File: src/rtl/echo_queue.sv
// echo_queue: DEPTH-entry tagged FIFO that replays say/say2 requests in order
// on the heard/heard2 indication channels, with an LED register and
// echo/drop statistics.
module echo_queue #(
  parameter int V_WIDTH   = 32,
  parameter int AB_WIDTH  = 16,
  parameter int DEPTH     = 4,
  parameter int LED_WIDTH = 8
) (
  input  logic                     CLK,
  input  logic                     RST,
  input  logic                     say__ENA,
  input  logic [V_WIDTH-1:0]       say_v,
  output logic                     say__RDY,
  input  logic                     say2__ENA,
  input  logic [AB_WIDTH-1:0]      say2_a,
  input  logic [AB_WIDTH-1:0]      say2_b,
  output logic                     say2__RDY,
  input  logic                     setLeds__ENA,
  input  logic [LED_WIDTH-1:0]     setLeds_v,
  output logic                     setLeds__RDY,
  output logic                     heard__ENA,
  output logic [V_WIDTH-1:0]       heard_v,
  input  logic                     heard__RDY,
  output logic                     heard2__ENA,
  output logic [AB_WIDTH-1:0]      heard2_a,
  output logic [AB_WIDTH-1:0]      heard2_b,
  input  logic                     heard2__RDY,
  output logic [LED_WIDTH-1:0]     leds,
  output logic [$clog2(DEPTH):0]   occupancy,
  output logic [31:0]              echo_count,
  output logic [15:0]              drop_count
);

  localparam int AW = $clog2(DEPTH);
  localparam int OW = AW + 1;
  localparam int PW = (V_WIDTH > 2*AB_WIDTH) ? V_WIDTH : 2*AB_WIDTH;
  localparam logic [OW-1:0] FULL = OW'(DEPTH);

  // t=0: say (v zero-extended), t=1: say2 ({a,b}, b in the low bits)
  typedef struct packed {
    logic          t;
    logic [PW-1:0] p;
  } entry_t;

  entry_t                 r_mem [DEPTH];
  logic [AW-1:0]          r_wptr, r_rptr;
  logic [OW-1:0]          r_occ;
  logic [LED_WIDTH-1:0]   r_leds;
  logic [31:0]            r_echo;
  logic [15:0]            r_drop;

  logic   w_full, w_valid;
  logic   w_enq_say, w_enq_say2, w_enq, w_deq, w_drop;
  entry_t w_new, w_head;

  assign w_full     = (r_occ == FULL);
  assign w_valid    = (r_occ != '0);
  assign w_enq_say  = say__ENA && !w_full;
  // say wins a collision; the losing say2 is counted as a drop
  assign w_enq_say2 = say2__ENA && !say__ENA && !w_full;
  assign w_drop     = say2__ENA && say__ENA && !w_full;
  assign w_enq      = w_enq_say || w_enq_say2;
  assign w_head     = r_mem[r_rptr];
  assign w_deq      = heard__ENA || heard2__ENA;

  assign say__RDY     = !w_full;
  assign say2__RDY    = !w_full;
  assign setLeds__RDY = 1'b1;
  assign heard__ENA   = w_valid && !w_head.t && heard__RDY;
  assign heard2__ENA  = w_valid &&  w_head.t && heard2__RDY;
  assign heard_v      = w_head.p[V_WIDTH-1:0];
  assign heard2_b     = w_head.p[AB_WIDTH-1:0];
  assign heard2_a     = w_head.p[2*AB_WIDTH-1:AB_WIDTH];
  assign leds         = r_leds;
  assign occupancy    = r_occ;
  assign echo_count   = r_echo;
  assign drop_count   = r_drop;

  // Build the entry to enqueue from whichever request is accepted
  always_comb begin
    w_new   = '0;
    w_new.t = w_enq_say2;
    if (w_enq_say2) w_new.p[2*AB_WIDTH-1:0] = {say2_a, say2_b};
    else            w_new.p[V_WIDTH-1:0]    = say_v;
  end

  // Storage array; contents need no reset since occupancy gates validity
  always_ff @(posedge CLK) begin
    if (w_enq) r_mem[r_wptr] <= w_new;
  end

  // Pointers, occupancy, LEDs and statistics
  always_ff @(posedge CLK or posedge RST) begin
    if (RST) begin
      r_wptr <= '0;
      r_rptr <= '0;
      r_occ  <= '0;
      r_leds <= '0;
      r_echo <= '0;
      r_drop <= '0;
    end else begin
      if (w_enq) r_wptr <= r_wptr + 1'b1;
      if (w_deq) begin
        r_rptr <= r_rptr + 1'b1;
        r_echo <= r_echo + 32'd1;
      end
      r_occ <= r_occ + OW'(w_enq) - OW'(w_deq);
      if (w_drop && r_drop != 16'hFFFF) r_drop <= r_drop + 16'd1;
      if (setLeds__ENA) r_leds <= setLeds_v;
    end
  end

endmodule

File: config.mk
export PLATFORM = asap7
export DESIGN_NAME = echo_queue
export DESIGN_NICKNAME = d
export VERILOG_FILES = /design/src/rtl/echo_queue.sv
export SDC_FILE = /design/constraint.sdc
export NUM_CORES = 1
export LEC_CHECK = 0
export CAP_MARGIN = 20
export CORE_MARGIN = 1.2
export CORE_UTILIZATION = 55
export CORNER = BC
export CTS_BUF_LIST = BUFx4_ASAP7_75t_R BUFx8_ASAP7_75t_R
export CTS_CLUSTER_DIAMETER = 20
export DETAILED_ROUTE_END_ITERATION = 7
export DONT_BUFFER_PORTS = 1
export PLACE_DENSITY_LB_ADDON = 0.12
export SYNTH_ARGS = -nofsm -noshare
export SYNTH_HDL_FRONTEND = slang
export SYNTH_SLANG_ARGS = --single-unit
File: constraint.sdc
# times in ps, capacitances in fF
create_clock -name CLK -period 460 [get_ports CLK]
set_input_delay 92 -clock CLK [delete_from_list [all_inputs] [get_ports CLK]]
set_output_delay 92 -clock CLK [all_outputs]
set_load 1 [all_outputs]
# ---- After elaboration in Yosys (flattened, before gate mapping)
# Memories as Yosys holds them, arrays and structs flattened.
# Index checks and enable logic that the tools add are counted.
dict set report classes {
  addsub 6
  mux 3
  reduce_logical 16
  n_eq_ne 2
}
# cell n
set op_table {}
lappend op_table {{32-bit by 1-bit adder with 32-bit output (second input constant)} 1}
lappend op_table {{32-bit 2-to-1 mux} 1}
lappend op_table {{16-bit by 1-bit adder with 16-bit output (second input constant)} 1}
lappend op_table {{16-bit inequality test (second input constant)} 1}
lappend op_table {{1-bit logical AND} 10}
lappend op_table {{2-bit by 1-bit adder with 2-bit output (second input constant)} 2}
lappend op_table {{3-bit by 1-bit adder with 3-bit output} 1}
lappend op_table {{3-bit equality test (second input constant)} 1}
lappend op_table {{1-bit logical NOT} 3}
lappend op_table {{3-bit nonzero test} 1}
lappend op_table {{3-bit by 1-bit subtractor with 3-bit output} 1}
lappend op_table {{1-bit logical OR} 2}
lappend op_table {{1-bit 2-to-1 mux} 2}
dict set report word_totals {
  input_bits 79
  mem_count 1
  word_cells 34
  ff_bits 63
  ramBits 132
}
# name words word_bits read_ports rd_ports_with_merged_regs write_ports line
set memory_table {}
lappend memory_table {r_mem 4 33 1 0 1 46} ;# entry_t r_mem [DEPTH];

# ---- Logic depth before layout (Yosys ltp)
# Gate-level depths: netlist (run 1).
dict set report logic_depth {
  depth_word 6
  mapped_depth 11
  mapped_depth_nobuf 9
}

# ---- Least setup slack after synthesis (run 1)
# Ideal clock, no wire load.
dict set report synth_path {
  path_kind {register to register}
  startpoint {register r_rptr[0]}
  endpoint {register r_occ[2], in the netlist occupancy[2]}
  period_less_slack_ps 295.1
  slack_ps 164.9
  path_buffers 2
  setup_ps 14.7
  arrival_time_ps 280.4
  stages_incl_launch_ff 12
  cell_sequence {DFFASRHQNx1 > BUFx3 > INVx2 > OA211x2 > OA211x2 > BUFx2 > AOI21x1 > XNOR2x2 > OR2x2 > FAx1 > XNOR2x2 > XNOR2x2}
}
dict set report synth_via {
  word_cells_on_any_way 8
  classes_between {add/sub: 1; reduce/logical: 6; memory: 1}
}
# element line
set synth_lines {}
lappend synth_lines {{start: declaration} 47} ;# logic [AW-1:0] r_wptr, r_rptr;
lappend synth_lines {{start signal: assignment} 105} ;# r_rptr <= r_rptr + 1'b1;
lappend synth_lines {{memory 4 x 33 bit} --}
lappend synth_lines {{1-bit logical AND (2 in a row)} 71} ;# assign heard2__ENA = w_valid && w_head.t && heard2__RDY;
lappend synth_lines {{net heard2__ENA} 25} ;# output logic heard2__ENA,
lappend synth_lines {{1-bit logical OR} 65} ;# assign w_deq = heard__ENA || heard2__ENA;
lappend synth_lines {{3-bit by 1-bit subtractor with 3-bit output} 108} ;# r_occ <= r_occ + OW'(w_enq) - OW'(w_deq);
lappend synth_lines {{end signal: assignment} 108}
lappend synth_lines {{end: declaration} 48} ;# logic [OW-1:0] r_occ;
# The timed path passes the listed nets, and every way through them passes these cells.
# A chain may end at the register's enable or synchronous reset.

# ---- Worst setup path after layout (run 1)
dict set report layout_path {
  startpoint {register r_rptr[1]}
  endpoint {output heard_v[20]}
}
dict set report layout_via {
  elab_chain_cells 1
}
# element line
set layout_rtl {}
lappend layout_rtl {{memory 4 x 33 bit} --}
lappend layout_rtl {{end: declaration} 23} ;# output logic [V_WIDTH-1:0] heard_v,
# No other way between the ends.

==> results of run 1 <==
## path summary, 6_finish.rpt
kind | cells past startpoint | startpoint | end
hold reg to reg | 1 | drop_count[15] | drop_count[15]
min in group asynchronous | 1 | RST | leds[4]
setup / recovery | 4 | r_rptr[1] | heard_v[20]
setup reg to reg | 7 | occupancy[1] | r_mem[2][31]
hold / removal | 1 | setLeds__ENA | leds[5]
max in group asynchronous | 1 | RST | echo_count[31]
## layer usage
metal | GRT usage | vias up | wire (um)
M3 | 0.170 | 444 | 1160
M6 | 0 | 0 | 0
M4 | 0.0345 | 141 | 231
M7 | 0 | - | 0
M5 | 0.0246 | 0 | 105
M2 | 0.207 | 4832 | 1060
M1 | - | 3442 | -
## worst max-delay path: cells and delay by family (launching register included)
family,cells,cell delay (ps)
compound gates,2,41
buf+inv,1,54
flops,1,57
simple gates,1,30
## final cells by class
cell class	count	share of cell area
clock buffer	18	0.0209
clock inverter	14	0.0197
inverter	142	0.0424
multi-input combinational	661	0.444
sequential	195	0.424
tap	116	0.0230
tie	64	0.0190
timing repair buffer	7	0.00772
## cell families (layout without fill, tap and decap cells)
kind of cell / after synthesis / after routing
other: 1 / 64
adder cells (fa/ha/maj): 1 / 1
buffers and inverters: 245 / 181
AND/OR/NAND/NOR: 293 / 293
flip-flops: 195 / 195
XOR/XNOR: 42 / 42
AO/OA/AOI/OAI: 325 / 325
## flip-flops by register name, indices dropped and copies added, names as in the netlist
register and count:
occupancy 3, drop_count 16, r_mem 132, r_wptr 2, echo_count 32, r_rptr 2, leds 8
## where the power goes
group	leakage, uW	total (uW)	switching (uW)	internal [uW]
sequential	0.0267	1300	193	1100
combinational	0.0504	1650	786	867
clock	0.00407	473	270	202
total	0.0811	3420	1250	2170
## through the flow
| stage | util | power, uW | std cells | hold WS (ps) | setup WS [ps] |
|---|---|---|---|---|---|
| 2_1_floorplan | - | 2940 | 1165 | 37.9 | 165 |
| 3_3_place_gp | 0.562 | 2950 | 1183 | 39.1 | 153 |
| 3_5_place_dp | 0.562 | 2970 | 1183 | 39.0 | 153 |
| 4_1_cts | 0.586 | 3430 | 1215 | 31.1 | 103 |
| 5_1_grt | 0.588 | 3550 | 1217 | 27.3 | 79.9 |
| 6_report | 0.588 | 3420 | 1217 | 34.0 | 93.1 |
## layout by cell type (no fill, tap or decap), types with 3 or more instances in the layout
cell,n
OR3x1,20
OA21x2,141
OAI21x1,12
OR3x2,3
OR2x2,7
DFFHQNx1,132
NAND2x1,143
INVx1,140
OR4x1,21
BUFx8,17
AO21x1,133
AND3x1,4
AND2x2,43
NOR2x1,39
CKINVDCx6p67,3
DFFASRHQNx1,63
TIEHIx1,64
OR5x1,10
OA211x2,35
BUFx3,4
XNOR2x2,42
==> flow_metrics.tcl, run 1 <==
set metrics [dict create \
    max-vdd-ir-drop_mv 8.77 \
    die_area_um2 340 \
    synth.area.top_cells "DFFHQNx1 (27%), DFFASRHQNx1 (17%), OA21x2 (10%)" \
    cts.sinks 195 \
    grt_start_max_net_pins 130 \
    end_kind "primary output" \
    cts_hold_buf 0 \
    die_h_um 18.4 \
    synth_comb_area_leader "compound AO/OA/AOI/OAI gates" \
    setup_violations 0 \
    syn2layout_area_growth_pct 4.06 \
    die-width_um 18.4 \
    grt.overflow.total 0 \
    critPathMaxFanout 129 \
    grt_pass1_wl_um 3960 \
    multi_input_area_um2 65.3 \
    cts.path.max_buffers 2 \
    synth_most_common_cell "NAND2x1" \
    grtUsageTotal 0.0886 \
    fillers 1367 \
    hp-class "in2reg" \
    first_pass_iters 3 \
    drive_above_1_share 0.285 \
    synth_top_area_cell "DFFHQNx1" \
    leakage_uw 0.0811 \
    worstSkewPairLatency_ps 61 \
    synth_adder_area_share 0.00144 \
    vias 8859 \
    power_density_nw_per_um2 23200 \
    yosys_warnings 1 \
    placed_area_um2 141 \
    numCtsBuffers 17 \
    fmax_mhz 2730 \
    arrival_ps 275 \
    path_class "reg2out" \
    initialDrtViolationCount 147 \
    synth_seq_cells 195 \
    core_um2 250 \
    synth-simple-area-share 0.187 \
    antennaDiodeCount 0 \
    finClkSkew_ps 5.65 \
    maxSlewHeadroom 0.254 \
    cpPeakStageDelay_ps 57 \
    place_hpwl_um 1640 \
    async_flop_share 0.323 \
    synth_top_flop_cell "DFFHQNx1" \
    drt_wl_total_um 2560 \
    place_congestion 0.527 \
    first_global_vias 7892 \
    min_period_over_period 0.798 \
    drv_slew 0 \
    wire_per_inst_um 2.11 \
    fin_nets 1168 \
    setup-tns-final_ps 0 \
    status "completed" \
    rows 58 \
    ys_seq_area_frac 0.441 \
    cap_viol_max_count 0 \
    ant_nets 0 \
    final_design_area_no_fill_um2 147 \
    final-seq-area_um2 62.4 \
    portBuffers 0 \
    cts-htree-levels 4 \
    finalWorstPathRequiredPeriod_ps 367 \
    required_ps 368 \
    start_util 0.565 \
    post_cts_resize_count 0 \
    synth_top_area_share 0.272 \
    syn_area_um2 142 \
    syn_avg_cell_area_um2 0.128 \
    tightest_slew_ps 239 \
    start_kind "register" \
    crit_path_cell_trace "BUFx6f, NAND2x1, OA211x2, AO21x1" \
    synth-xor-area-share 0.0476 \
    netlist_top_cells_count "NAND2x1 (143), INVx1 (141), OA21x2 (141)" \
    cts_setup_buffers 0 \
    ioPinCount 207 \
    cts_tree "built" \
    postSynthCellCount 1102 \
    crit_path_top_delay_cell "DFFASRHQNx1" \
    clkTransAtPathRegs_ps 19 \
    r2r_slack_ps 153 \
    drc 0 \
    cts-root-buf "BUFx4" \
    vias_per_cell 7.28 \
    rsz0062_at_grt "no" \
    synth_compound_area_frac 0.226 \
    hold_viol 0 \
    yosysUniqueCellTypes 27 \
]
(Power assumes the default switching activity.)
==> inputs of run 2 (changes only) <==
Clock period 460 ps to 360 ps, I/O delays scaled along.
==> run 2 against run 1 <==
Compared with the run above:
- setup slack worse by 110 ps
- the flow now finishes with violations (negative setup slack)
- combinational power is 27% higher
- critical endpoint is now heard2_b[4]
- register-to-register slack worse by 91 ps
- non-clock buffer count is 8 higher
- largest power group unchanged
- cell count is 0.58% higher
- critical path depth is 1 higher
- clock power is 15% higher
- sequential power is 28% higher
- die area stayed put
- highest routed layer is now M6
==> flow_metrics.tcl, run 2 (synthesis gave the netlist of run 1 again) <==
set metrics [dict create \
    syn2layout_area_growth_pct 3.56 \
    dp.cells 1191 \
    antennaDiodeCount 0 \
    drive_above_1_share 0.290 \
    worstSkewPairLatency_ps 61 \
    grt.overflow.total 0 \
    maxSlewHeadroom 0.362 \
    min_period_over_period 1.04 \
    fillers 1403 \
    hp-class "in2reg" \
    setup_slack_ps -14.7 \
    portBuffers 0 \
    largest_reg_flops 132 \
    required_ps 288 \
    fmax_mhz 2670 \
    start_util 0.565 \
    wire_per_inst_um 2.09 \
    max-vdd-ir-drop_mv 9.79 \
    drc 0 \
    place_hpwl_um 1700 \
    hold_viol 0 \
    totalPowerFinal_uw 4300 \
    drt_wl_total_um 2560 \
    cts-htree-levels 4 \
    initialDrtViolationCount 186 \
    place_congestion 0.518 \
    end_kind "primary output" \
    drv_slew 0 \
    cts.sinks 195 \
    finClkSkew_ps 5.96 \
    rows 58 \
    start_kind "register" \
    final_cells 1224 \
    grt_pass1_wl_um 4030 \
    grt_start_max_net_pins 130 \
    ioPinCount 207 \
    finalWorstPathRequiredPeriod_ps 375 \
    setup_violations 26 \
    die_area_um2 340 \
    die-width_um 18.4 \
    rsz0062_at_grt "no" \
    critPathMaxFanout 84 \
    cts-root-buf "BUFx4" \
    cts.path.max_buffers 2 \
    final_common_cell "NAND2x1" \
    grtUsageTotal 0.0903 \
    first_pass_iters 4 \
    path_class "reg2out" \
    fin_nets 1176 \
    die_h_um 18.4 \
    r2r_slack_ps 62 \
    regMostFlops "r_mem" \
    leakage_uw 0.0810 \
    timing.hold.ws_ps 13.3 \
    tightest_slew_ps 204 \
    numCtsBuffers 17 \
    vias 8855 \
    cap_viol_max_count 0 \
    first_global_vias 7971 \
    cts_tree "built" \
    clkTransAtPathRegs_ps 18 \
    layout_common_cells "NAND2x1 (143), OA21x2 (141), INVx1 (140)" \
    ant_nets 0 \
    arrival_ps 303 \
    core_um2 250 \
    power_density_nw_per_um2 29400 \
    violations "negative setup slack" \
    vias_per_cell 7.23 \
    status "finished with violations" \
    post_cts_resize_count 0 \
]
run 2: cell types whose count changed in the layout (fill, tap and decap cells not counted), sizes merged:
cell     before  now
BUF          25   34
CKINVDC       6    2
INV         150  152
run 2: layout make-up:
| cell class | instances | area, um^2 | share of cell area |
|---|---|---|---|
| multi-input combinational | 661 | 65.3 | 0.446 |
| sequential | 195 | 62.4 | 0.426 |
| inverter | 142 | 6.24 | 0.0426 |
| tap | 116 | 3.38 | 0.0231 |
| clock buffer | 19 | 3.11 | 0.0212 |
| tie | 64 | 2.80 | 0.0191 |
| timing repair buffer | 15 | 1.84 | 0.0125 |
| clock inverter | 12 | 1.46 | 0.00995 |
run 2: worst paths after layout:
path                                startpoint              to  cells after the start
worst max-delay path                 r_rptr[1]     heard2_b[4]                      5
worst min-delay path              setLeds__ENA         leds[5]                      2
worst max register to register       r_rptr[1]    occupancy[2]                     10
worst min register to register  drop_count[15]  drop_count[15]                      1
max in group asynchronous                  RST  echo_count[30]                      1
min in group asynchronous                  RST  echo_count[20]                      1
run 2: layer usage:
metal,global-route usage,wire (um),vias to the layer above
M7,0,0,-
M6,0,2,0
M5,0.0261,103,2
M4,0.0299,232,156
M3,0.171,1170,441
M2,0.218,1050,4799
M1,-,-,3457
run 2: critical path, stage by stage (launching register included):
cell	delay, ps
DFFASRHQNx1	49
BUFx6f	23
BUFx16f	39
NAND2x1	26
OA211x2	23
AO21x1	16
run 2: what timing repair did:
action | CTS | global route
setup endpoints to repair | 0 | 16
setup buffers | 0 | 1
hold buffers | 0 | 0
endpoints found under the hold margin | 0 | 0
run 2: report_power, final:
part | switching [uW] | internal (uW)
combinational | 1010 | 1090
clock | 304 | 242
sequential | 245 | 1410
run 2: metrics by stage:
| step | cell area (um^2) | setup TNS [ps] | setup WS (ps) | utilization |
|---|---|---|---|---|
| floorplan | 144 | 0 | 64.9 | - |
| detailed placement | 142 | 0 | 74.8 | 0.566 |
| finish | 147 | -187 | -14.7 | 0.585 |
| CTS | 146 | 0 | 21.6 | 0.584 |
| global route | 147 | 0 | 7.09 | 0.585 |
| global placement | 142 | 0 | 77.0 | 0.566 |
==> inputs of run 3 (changes only) <==
Settings changed: CELL_PAD_IN_SITES_DETAIL_PLACEMENT from default to 1, CELL_PAD_IN_SITES_GLOBAL_PLACEMENT from default to 1, CORE_UTILIZATION 55 to 51.
==> run 3 against run 2 <==
Compared with the run above:
- the flow now finishes without violations
- clock-buffer cell count decreased by 1
- first-iteration DRC count is 44% lower
- utilization is 4.8 points lower
- routed wire length grew 7.4%
- combinational power hardly changed
- critical path depth shrank 1
- die area is 6.8% higher
- sequential power hardly changed
- largest cell class unchanged
- total power is 1.1% higher
- register-to-register slack better by 33 ps
- non-clock buffer count grew 2
==> flow_metrics.tcl, run 3 (synthesis gave the netlist of run 1 again) <==
set metrics [dict create \
    hold_viol 0 \
    syn2layout_area_growth_pct 3.76 \
    busiest_layer "M2" \
    cap_viol_max_count 0 \
    fmax_mhz 2960 \
    grt.overflow.total 0 \
    worstSkewPairLatency_ps 62 \
    largest_reg_flops 132 \
    place_congestion 0.512 \
    maxSlewHeadroom 0.368 \
    portBuffers 0 \
    ioPinCount 207 \
    crit_path_top_delay_cell "DFFASRHQNx1" \
    drive_above_1_share 0.292 \
    status "completed" \
    grt_start_max_net_pins 74 \
    leakage_uw 0.0813 \
    timing.rr.end "occupancy[2]" \
    drc 0 \
    die-width_um 19.1 \
    cts-htree-levels 4 \
    max-vdd-ir-drop_mv 10.6 \
    dp_slack_ps 95.8 \
    crit_family "flip-flops" \
    die_area_um2 363 \
    path_class "reg2out" \
    first_global_vias 8514 \
    rsz0062_at_grt "no" \
    hp-class "in2reg" \
    cts_tree "built" \
    rows 61 \
    setup-tns-final_ps 0 \
    gr-usage-m3 0.175 \
    final_common_cell "NAND2x1" \
    vias_per_cell 7.29 \
    cts.path.max_buffers 2 \
    clkTransAtPathRegs_ps 18 \
    critPathMaxFanout 56 \
    timing.hold.ws_ps 13.0 \
    regMostFlops "r_mem" \
    cts-root-buf "BUFx4" \
    cts.sinks 195 \
    drv_slew 0 \
    tightest_slew_ps 202 \
    gr-usage-m4 0.0303 \
    layout_common_cells "NAND2x1 (143), OA21x2 (141), INVx1 (140)" \
    fin_nets 1178 \
    required_ps 288 \
    setup_violations 0 \
    grt_pass1_wl_um 4280 \
    multi_input_area_um2 65.3 \
    r2r_start "r_rptr[1]" \
    finClkSkew_ps 6.61 \
    vias 8988 \
    final-seq-area_um2 62.4 \
    r2r_cells 9 \
    numCtsBuffers 17 \
    antennaDiodeCount 0 \
    end_kind "primary output" \
    wire_per_inst_um 2.23 \
    grtUsagem2 0.210 \
    die_h_um 19.1 \
    arrival_ps 266 \
    power_density_nw_per_um2 29600 \
    crit_path_cell_trace "BUFx3, NAND2x1, OA211x2, AO21x1" \
    worstHoldStart "setLeds__ENA" \
    cts_hold_buf 0 \
    initialDrtViolationCount 104 \
    setup_slack_ps 22.0 \
    start_util 0.518 \
    cts_setup_buffers 0 \
    min_to "leds[3]" \
    start_kind "register" \
    finalWorstPathRequiredPeriod_ps 338 \
    min_period_over_period 0.939 \
    grtUsageTotal 0.0904 \
    cpPeakStageDelay_ps 60 \
    r2r_slack_ps 95 \
    ant_nets 0 \
    drt_wl_total_um 2750 \
    first_pass_iters 4 \
    place_hpwl_um 1860 \
    path_buf_inv 1 \
    hold_depth 1 \
    core_um2 273 \
    fillers 1913 \
    post_cts_resize_count 0 \
]
## run 3: report_power, final
part / switching (uW) / total, uW / internal, uW
logic: 1010 / 2100 / 1090
registers: 249 / 1660 / 1410
clock network: 335 / 588 / 253
total: 1600 / 4350 / 2750
## run 3: through the flow
| stage | power [uW] | cells | utilization | instance area [um^2] |
|---|---|---|---|---|
| finish | 4350 | 1233 | 0.538 | 147 |
| detailed placement | 3810 | 1201 | 0.520 | 142 |
| floorplan | 3760 | 1165 | - | 144 |
| CTS | 4380 | 1233 | 0.538 | 147 |
| global route | 4520 | 1233 | 0.538 | 147 |
| global placement | 3790 | 1201 | 0.520 | 142 |
## run 3: how the worst max path moves through the flow
| stage | startpoint | to | cells after the start |
|---|---|---|---|
| finish | r_rptr[1] | heard2_b[11] | 4 |
| global route | r_rptr[1] | heard_v[9] | 4 |
| CTS | r_rptr[1] | heard_v[12] | 4 |
| detailed placement | r_rptr[1] | occupancy[2] | 9 |
| global placement | r_rptr[1] | occupancy[2] | 9 |
| floorplan | r_rptr[0] | occupancy[2] | 11 |
## run 3: area by class of cell
| cell class | instances | share of cell area |
|---|---|---|
| Sequential cell | 195 | 0.425 |
| Inverter | 142 | 0.0425 |
| Clock inverter | 14 | 0.0117 |
| Multi-Input combinational cell | 661 | 0.445 |
| Tap cell | 122 | 0.0242 |
| Clock buffer | 18 | 0.0210 |
| Tie cell | 64 | 0.0191 |
| Timing Repair Buffer | 17 | 0.0117 |
## run 3: per-layer routing
metal / share of wire / wire length [um]
M7: 0 / 0
M6: 0 / 0
M5: 0.047 / 128
M4: 0.074 / 202
M3: 0.46 / 1270
M2: 0.42 / 1150
